File: src/rtl/apu_pkg.sv
// Shared constants for the APU frame sequencer: default step counts, bus
// addresses and the reset-delay FSM encoding.
package apu_pkg;

  localparam int unsigned APU_CNT_W = 16;
  localparam int unsigned APU_STEP1 = 7457;
  localparam int unsigned APU_STEP2 = 14913;
  localparam int unsigned APU_STEP3 = 22371;
  localparam int unsigned APU_STEP4 = 29829;
  localparam int unsigned APU_STEP5 = 37281;

  localparam logic [15:0] APU_STATUS_ADDR = 16'h4015;
  localparam logic [15:0] APU_FRAME_ADDR  = 16'h4017;

  localparam int unsigned     DLY_W    = 3;
  localparam logic [DLY_W-1:0] DLY_EVEN = 3'd3;
  localparam logic [DLY_W-1:0] DLY_ODD  = 3'd4;

  typedef enum logic {
    RUN      = 1'b0,
    RST_WAIT = 1'b1
  } frame_state_e;

endpackage

File: src/rtl/apu_frame_irq.sv
// APU frame sequencer: 4/5-step counter, $4017 write with delayed counter
// reset, frame IRQ flag readable at $4015, and quarter/half-frame strobes.
module apu_frame_irq
  import apu_pkg::*;
#(
  parameter int unsigned CNT_W = APU_CNT_W,
  parameter int unsigned STEP1 = APU_STEP1,
  parameter int unsigned STEP2 = APU_STEP2,
  parameter int unsigned STEP3 = APU_STEP3,
  parameter int unsigned STEP4 = APU_STEP4,
  parameter int unsigned STEP5 = APU_STEP5
) (
  input  logic        clk,
  input  logic        rst,
  input  logic        halt,
  input  logic [15:0] cpu_addr,
  input  logic [7:0]  cpu_data_in,
  input  logic        cpu_write_en,
  input  logic        cpu_read_en,
  output logic [7:0]  cpu_data_out,
  output logic        nIRQ,
  output logic        quarter_frame,
  output logic        half_frame
);

  localparam logic [CNT_W-1:0] S1     = CNT_W'(STEP1);
  localparam logic [CNT_W-1:0] S2     = CNT_W'(STEP2);
  localparam logic [CNT_W-1:0] S3     = CNT_W'(STEP3);
  localparam logic [CNT_W-1:0] S4     = CNT_W'(STEP4);
  localparam logic [CNT_W-1:0] S5     = CNT_W'(STEP5);
  localparam logic [CNT_W-1:0] S4_LO  = CNT_W'(STEP4 - 1);
  localparam logic [CNT_W-1:0] S4_END = CNT_W'(STEP4 + 1);
  localparam logic [CNT_W-1:0] S5_END = CNT_W'(STEP5 + 1);

  frame_state_e     state_q, state_d;
  logic [CNT_W-1:0] cnt_q, cnt_d;
  logic [DLY_W-1:0] dly_q, dly_d;
  logic             mode_q, mode_d;
  logic             inhibit_q, inhibit_d;
  logic             flag_q, flag_d;
  logic             parity_q, parity_d;
  logic             nirq_q, nirq_d;

  logic frame_wr, status_rd, expire, wrap, irq_set;
  logic last_step, step_q, step_h;
  logic unused_data;

  always_comb begin
    frame_wr    = !halt && cpu_write_en && (cpu_addr == APU_FRAME_ADDR);
    status_rd   = !halt && cpu_read_en && (cpu_addr == APU_STATUS_ADDR);
    last_step   = mode_q ? (cnt_q == S5) : (cnt_q == S4);
    step_q      = (cnt_q == S1) || (cnt_q == S2) || (cnt_q == S3) || last_step;
    step_h      = (cnt_q == S2) || last_step;
    wrap        = mode_q ? (cnt_q == S5_END) : (cnt_q == S4_END);
    irq_set     = !mode_q && !inhibit_q && (cnt_q >= S4_LO) && (cnt_q <= S4_END);
    // A write landing on the expiry cycle restarts the delay instead of firing.
    expire      = (state_q == RST_WAIT) && (dly_q == DLY_W'(1)) && !frame_wr;
    unused_data = ^cpu_data_in[5:0];
  end

  always_comb begin
    state_d   = state_q;
    cnt_d     = cnt_q;
    dly_d     = dly_q;
    mode_d    = mode_q;
    inhibit_d = inhibit_q;
    flag_d    = flag_q;
    parity_d  = parity_q;

    if (!halt) begin
      parity_d = ~parity_q;
      cnt_d    = (expire || wrap) ? '0 : cnt_q + CNT_W'(1);

      case (state_q)
        RUN: begin
          if (frame_wr) begin
            state_d = RST_WAIT;
            dly_d   = parity_q ? DLY_ODD : DLY_EVEN;
          end
        end
        RST_WAIT: begin
          if (frame_wr) begin
            dly_d = parity_q ? DLY_ODD : DLY_EVEN;
          end else if (expire) begin
            state_d = RUN;
          end else begin
            dly_d = dly_q - DLY_W'(1);
          end
        end
        default: state_d = RUN;
      endcase

      if (frame_wr) begin
        mode_d    = cpu_data_in[7];
        inhibit_d = cpu_data_in[6];
      end

      // Inhibit write beats a set; a set beats a status-read clear.
      if (frame_wr && cpu_data_in[6]) begin
        flag_d = 1'b0;
      end else if (irq_set) begin
        flag_d = 1'b1;
      end else if (status_rd) begin
        flag_d = 1'b0;
      end
    end

    nirq_d = ~flag_d;
  end

  always_comb begin
    quarter_frame = !halt && (step_q || (expire && mode_q));
    half_frame    = !halt && (step_h || (expire && mode_q));
    cpu_data_out  = status_rd ? {1'b0, flag_q, 6'b0} : '0;
    nIRQ          = nirq_q;
  end

  always_ff @(posedge clk or negedge rst) begin
    if (!rst) begin
      state_q   <= RUN;
      cnt_q     <= '0;
      dly_q     <= '0;
      mode_q    <= 1'b0;
      inhibit_q <= 1'b0;
      flag_q    <= 1'b0;
      parity_q  <= 1'b0;
      nirq_q    <= 1'b1;
    end else begin
      state_q   <= state_d;
      cnt_q     <= cnt_d;
      dly_q     <= dly_d;
      mode_q    <= mode_d;
      inhibit_q <= inhibit_d;
      flag_q    <= flag_d;
      parity_q  <= parity_d;
      nirq_q    <= nirq_d;
    end
  end

endmodule

File: config.mk
export PLATFORM = ihp-sg13g2
export DESIGN_NAME = apu_frame_irq
export DESIGN_NICKNAME = d
export VERILOG_FILES = /design/src/rtl/apu_pkg.sv /design/src/rtl/apu_frame_irq.sv
export SDC_FILE = /design/constraint.sdc
export NUM_CORES = 1
export LEC_CHECK = 0
export ABC_CLOCK_PERIOD_IN_PS = 4300
export BUFFER_PORTS_ARGS = -buffer_cell sg13g2_buf_2
export CAP_MARGIN = 15
export CORE_AREA = 18 18 90 93
export DETAILED_ROUTE_END_ITERATION = 7
export DIE_AREA = 0 0 108 111
export GPL_TIMING_DRIVEN = 0
export PLACE_DENSITY = 0.95
export SYNTH_ARGS = -nofsm -noshare
export SYNTH_HDL_FRONTEND = slang
export SYNTH_SLANG_ARGS = --single-unit
File: constraint.sdc
create_clock -name clk -period 4.3 [get_ports clk]
set_input_delay 0.645 -clock clk [delete_from_list [all_inputs] [get_ports clk]]
set_output_delay 0.645 -clock clk [all_outputs]
set_load 0.02 [all_outputs]
==> results of run 1 <==
-- metrics by stage --
stage	cell area (um^2)	utilization (%)	setup slack [ns]	total power [W]	hold slack (ns)
finish	3370	65.6	1.71	0.000675	0.287
global route	3370	65.6	1.62	0.000706	0.312
CTS	3370	65.6	1.73	0.000670	0.294
detailed placement	3280	63.9	1.74	0.000575	0.278
global placement	3200	62.3	1.98	0.000562	0.275
floorplan	2970	-	2.16	0.000525	0.261
-- worst min-delay path by stage --
stage / depth (start not counted) / from / endpoint
2_1_floorplan: 1 / parity_q / parity_q
3_3_place_gp: 1 / parity_q / parity_q
3_5_place_dp: 1 / parity_q / parity_q
4_1_cts: 1 / parity_q / parity_q
5_1_grt: 1 / parity_q / parity_q
6_report: 1 / parity_q / parity_q
-- final cells by class --
type                    instances  area, um^2
fillers                       252        1770
multi-input cells             146        1450
flip-flops and latches         25        1220
repair buffers                 36         307
plain buffers                  16         158
inverters                      16        87.1
clock buffers                   5        72.6
tie cells                       7        50.8
clock inverters                 3        16.3
-- sequential cells by signal, summed over array words and instances, names as in the netlist --
signal,cells
cnt_q,16
dly_q,3
flag_q,1
inhibit_q,1
mode_q,1
nIRQ,1
parity_q,1
state_q,1
-- metal layers --
metal   part of all wire, %  up-vias  GRT usage (%)
Metal1                    -      818              -
Metal2                   48      764           19.8
Metal3                   46       81           10.7
Metal4                  6.7        0          0.286
Metal5                    0        -              0
-- where the power goes --
group	internal (W)	total (W)	switching (W)
Sequential	0.000381	0.000426	0.0000450
Combinational	0.0000661	0.000153	0.0000869
Clock	0.0000451	0.0000959	0.0000507
Total	0.000492	0.000675	0.000183
-- cell usage after synthesis (all sizes together) --
master | n | area (um^2)
nor2b | 2 | 18.1
or3 | 2 | 25.4
xnor2 | 5 | 72.6
inv | 16 | 87.1
nand2b | 7 | 63.5
a221oi | 2 | 29.0
a22oi | 5 | 54.2
and3 | 3 | 38.1
tielo | 1 | 7.26
nand3b | 2 | 25.4
nor4 | 9 | 109
a21o | 3 | 38.1
xor2 | 3 | 43.5
or4 | 2 | 29.0
dfrbpq | 25 | 1220
nor2 | 18 | 131
o21ai | 14 | 127
nor3 | 14 | 127
and4 | 2 | 29.0
nand3 | 8 | 72.6
nand4 | 8 | 87.1
buf | 16 | 158
mux2 | 3 | 54.4
a21oi | 11 | 99.8
and2 | 7 | 63.5
nand2 | 16 | 116
-- cell families after synthesis --
kind of cell	share of synthesized area, %
other	0.248
AOI/OAI and AO/OA	11.9
muxes	1.86
and+or+nand+nor	31.9
buffers and inverters	8.36
xor gates and xnor gates	3.96
DFF	41.8
==> impl_metrics.ini, run 1 <==
[drt]
drc = 0
wl_metal4_um = 405
final_antenna_net_count = 0
finalWirelength_um = 6090
drt_iter0_markers = 64
dr.pass1.iters = 4
route.metal3.wl_um = 2790
num_vias = 1663
vias_per_cell = 6.55
metal2Wirelength_um = 2900
wl_per_cell_um = 24.0

[cells_and_area]
final_common_cell = buf_2
final_cells = 254
layout_common_cells = buf_2, dfrbpq_1, buf_1
layout.nets = 282
syn2layout_area_growth_pct = 15.0
drive_gt1_share_pct = 14.6
diodes = 0

[grt]
overflow = 0
grt_pass1_vias = 1623
antenna_found_initial = 0
grt_pass1_wl_um = 10100
grt_max_degree = 9
globalRouteTotalUtil_pct = 7.34

[clocking]
cts.htree.levels = 2
clk_latency_ns = 0.19
post-cts-setup-buffer-count = 0
ctsLongestPathBuffers = 2
cts-root-buf = buf_4
clk_pin_slew_ns = 0.05
clock-sinks = 25
cts_buffers = 5
cts_hold_buf = 0
cts_resized = 0
cts_tree = built

[setup_path]
r2r_slack_ns = 2.59
required_ns = 3.65
startpoint = halt
arrival_ns = 1.94
path_max_fanout = 8
cpPeakStageDelay_ns = 0.25
path_cells = buf_4, buf_1, nor4_1, nand4_1, buf_4, buf_1, and2_1, a22oi_1, a21oi_1, buf_2
start_kind = input port
crit_end = quarter_frame
path_depth = 10
r2r_cells = 11
r2r_end = cnt_q[8]
path_delay_family = buffers and inverters
endpoint_kind = output port
r2r-start = cnt_q[5]
cp_num_buf_inv = 5
cp_slowest_cell = nor4_1
crit_type = in2out

[timing]
worst_slew_margin_rel_pct = 85.3
drv_fanout = 0
rsz0062_at_grt = false
finalSetupViolations = 0
drv_slew = 0
worstMarginPinSlew_ns = 0.369
finClkSkew_ns = 0.00123
hold_viol = 0
fin_crit_sh_pct = 60.2
clock.fmax_mhz = 386
fin_setup_tns_ns = 0
min_period_ns = 2.59

[floorplan]
pin_count = 40
core_area_um2 = 5140
nWellTaps = 0
dieArea_um2 = 12000
die_h_um = 111
start_util_pct = 57.0
die_width_um = 108
rows = 19

[yosys]
ys_warn_count = 1
postSynthCellCount = 204
syn_avg_cell_area_um2 = 14.4
ys_ff_latch = 25
synth_cell_types = 30
synth-seq-area-share_pct = 41.8
syn_area_um2 = 2930

[placement]
io_buffer_count = 25
place.gp.congestion = 0.557
dp_hpwl_um = 4840
place_inst = 246

[pwr]
irDropWorstVdd_mv = 2.53
powerDensity_nw_per_um2 = 200
p_leak_nw = 130

[job]
max-cap-violations = 0

[outcome]
status = finished clean

[worst_hold_path]
min_path_type = reg2reg
No activity file was read; power rests on OpenSTA's default activity.
==> run 2: changes to the inputs <==
==> config.mk (replaced) <==
export PLATFORM = ihp-sg13g2
export DESIGN_NAME = apu_frame_irq
export DESIGN_NICKNAME = d
export VERILOG_FILES = /design/src/rtl/apu_pkg.sv /design/src/rtl/apu_frame_irq.sv
export SDC_FILE = /design/constraint.sdc
export NUM_CORES = 1
export LEC_CHECK = 0
export ABC_CLOCK_PERIOD_IN_PS = 2400
export BUFFER_PORTS_ARGS = -buffer_cell sg13g2_buf_2
export CAP_MARGIN = 15
export CORE_AREA = 18 18 92 95
export DETAILED_ROUTE_END_ITERATION = 7
export DIE_AREA = 0 0 110 113
export GPL_TIMING_DRIVEN = 0
export PLACE_DENSITY = 0.92
export SYNTH_ARGS = -nofsm -noshare
export SYNTH_HDL_FRONTEND = slang
export SYNTH_SLANG_ARGS = --single-unit
==> constraint.sdc (replaced) <==
create_clock -name clk -period 2.4 [get_ports clk]
set_input_delay 0.36 -clock clk [delete_from_list [all_inputs] [get_ports clk]]
set_output_delay 0.36 -clock clk [all_outputs]
set_load 0.02 [all_outputs]
==> impl_metrics.ini, run 2 (synthesis results as in run 1) <==
[pwr]
p_seq_share_pct = 62.9
switching_share_pct = 27.1
p_switching_w = 0.000327
p_clk_share_pct = 14.8
irDropWorstVdd_mv = 2.49
powerDensity_nw_per_um2 = 359
p_leak_nw = 151
p_int_w = 0.000881
combPwrFrac_pct = 22.3

[drt]
route.metal3.wl_um = 2660
drc = 0
metal2Wirelength_um = 2890
wl_per_cell_um = 22.7
drt_iter0_markers = 90
wl_metal4_um = 224
dr.pass1.iters = 4
num_vias = 1551
final_antenna_net_count = 0
finalWirelength_um = 5770
vias_per_cell = 6.11

[timing]
hold_viol = 0
fin_setup_tns_ns = 0
worstMarginPinSlew_ns = 0.349
finalSetupViolations = 0
finClkSkew_ns = 0.00555
fin_crit_sh_pct = 83.0
worst_slew_margin_rel_pct = 86.1
min_period_ns = 1.99
drv_slew = 0
clock.fmax_mhz = 502
drv_fanout = 0
rsz0062_at_grt = false

[clocking]
cts_resized = 0
cts_tree = built
cts_hold_buf = 0
cts-root-buf = buf_4
ctsLongestPathBuffers = 2
post-cts-setup-buffer-count = 0
clk_latency_ns = 0.20
clock-sinks = 25
cts_buffers = 5
clk_pin_slew_ns = 0.05
cts.htree.levels = 2

[cells_and_area]
syn2layout_area_growth_pct = 15.0
largest_register_ffs = 16
diodes = 0
regMostFlops = cnt_q
drive_gt1_share_pct = 14.6
layout_common_cells = buf_2, dfrbpq_1, buf_1
reg.largest.list = cnt_q: 16 flops, dly_q: 3 flops
final_common_cell = buf_2
utilization_pct = 60.7
layout.nets = 282

[setup_path]
endpoint_kind = output port
crit_type = in2out
cpPeakStageDelay_ns = 0.24
required_ns = 2.04
path_cells = buf_4, buf_1, nor4_1, nand4_1, buf_4, buf_1, and2_1, a22oi_1, a21oi_1, buf_2
arrival_ns = 1.63
cp_slowest_cell = nor4_1
start_kind = input port
path_max_fanout = 8

[floorplan]
pin_count = 40
die_width_um = 110
nWellTaps = 0
rows = 20
dieArea_um2 = 12400
start_util_pct = 52.8
core_area_um2 = 5550
die_h_um = 113

[placement]
place.gp.congestion = 0.557
io_buffer_count = 25
dp_hpwl_um = 4550

[grt]
globalRouteTotalUtil_pct = 6.79
antenna_found_initial = 0
grt_max_degree = 9
overflow = 0
grt_pass1_wl_um = 9460
grt_pass1_vias = 1561

[worst_hold_path]
min_path_type = reg2reg

[job]
max-cap-violations = 0

[outcome]
status = finished clean
run 2: cell counts in the layout (fill, tap and decap cells not counted):
No cell type changed its count.
run 2: cell type report:
class	instances	area, um^2
plain buffers	16	158
clock buffers	5	72.6
clock inverters	3	16.3
fillers	312	2180
inverters	16	87.1
multi-input cells	146	1450
flip-flops and latches	25	1220
tie cells	7	50.8
repair buffers	36	307
run 2: final timing paths:
| check | startpoint | end | slack [ns] | cells past startpoint |
|---|---|---|---|---|
| hold / removal | parity_q | parity_q | 0.29 | 1 |
| max in group asynchronous | rst | cnt_q[6] | 1.56 | 3 |
| min in group asynchronous | rst | cnt_q[5] | 0.53 | 2 |
| setup / recovery | halt | quarter_frame | 0.41 | 10 |
| setup reg to reg | cnt_q[5] | cnt_q[4] | 0.76 | 11 |
| hold reg to reg | parity_q | parity_q | 0.29 | 1 |
run 2: metrics by stage:
step           hold WS, ns  total power (W)  instance area (um^2)  setup slack [ns]  std cells
5_1_grt              0.312          0.00126                  3370             0.285        254
4_1_cts              0.294          0.00120                  3370             0.400        254
2_1_floorplan        0.261         0.000940                  2970             0.830        210
6_report             0.289          0.00121                  3370             0.408        254
3_3_place_gp         0.275          0.00101                  3200             0.652        235
3_5_place_dp         0.278          0.00103                  3280             0.394        246
run 2: routing by layer:
layer,GRT usage (%),vias up,part of all wire [%]
Metal4,0.0405,0,3.9
Metal2,17.6,682,50
Metal5,0,-,0
Metal1,-,819,-
Metal3,10.6,50,46
run 2: critical path: cells and delay by family:
kind,cells,cell delay [ns]
buffers and inverters,5,0.57
and+or+nand+nor,3,0.50
AOI/OAI and AO/OA,2,0.20
run 2: power groups by stage:
| stage | clock network, W | logic, W | registers (W) |
|---|---|---|---|
| after detailed placement | 0 | 0.000263 | 0.000766 |
| final | 0.000179 | 0.000269 | 0.000760 |
| after global routing | 0.000194 | 0.000299 | 0.000770 |
| after floorplan | 0 | 0.000196 | 0.000744 |
| after global placement | 0 | 0.000245 | 0.000762 |
| after CTS | 0.000179 | 0.000266 | 0.000758 |
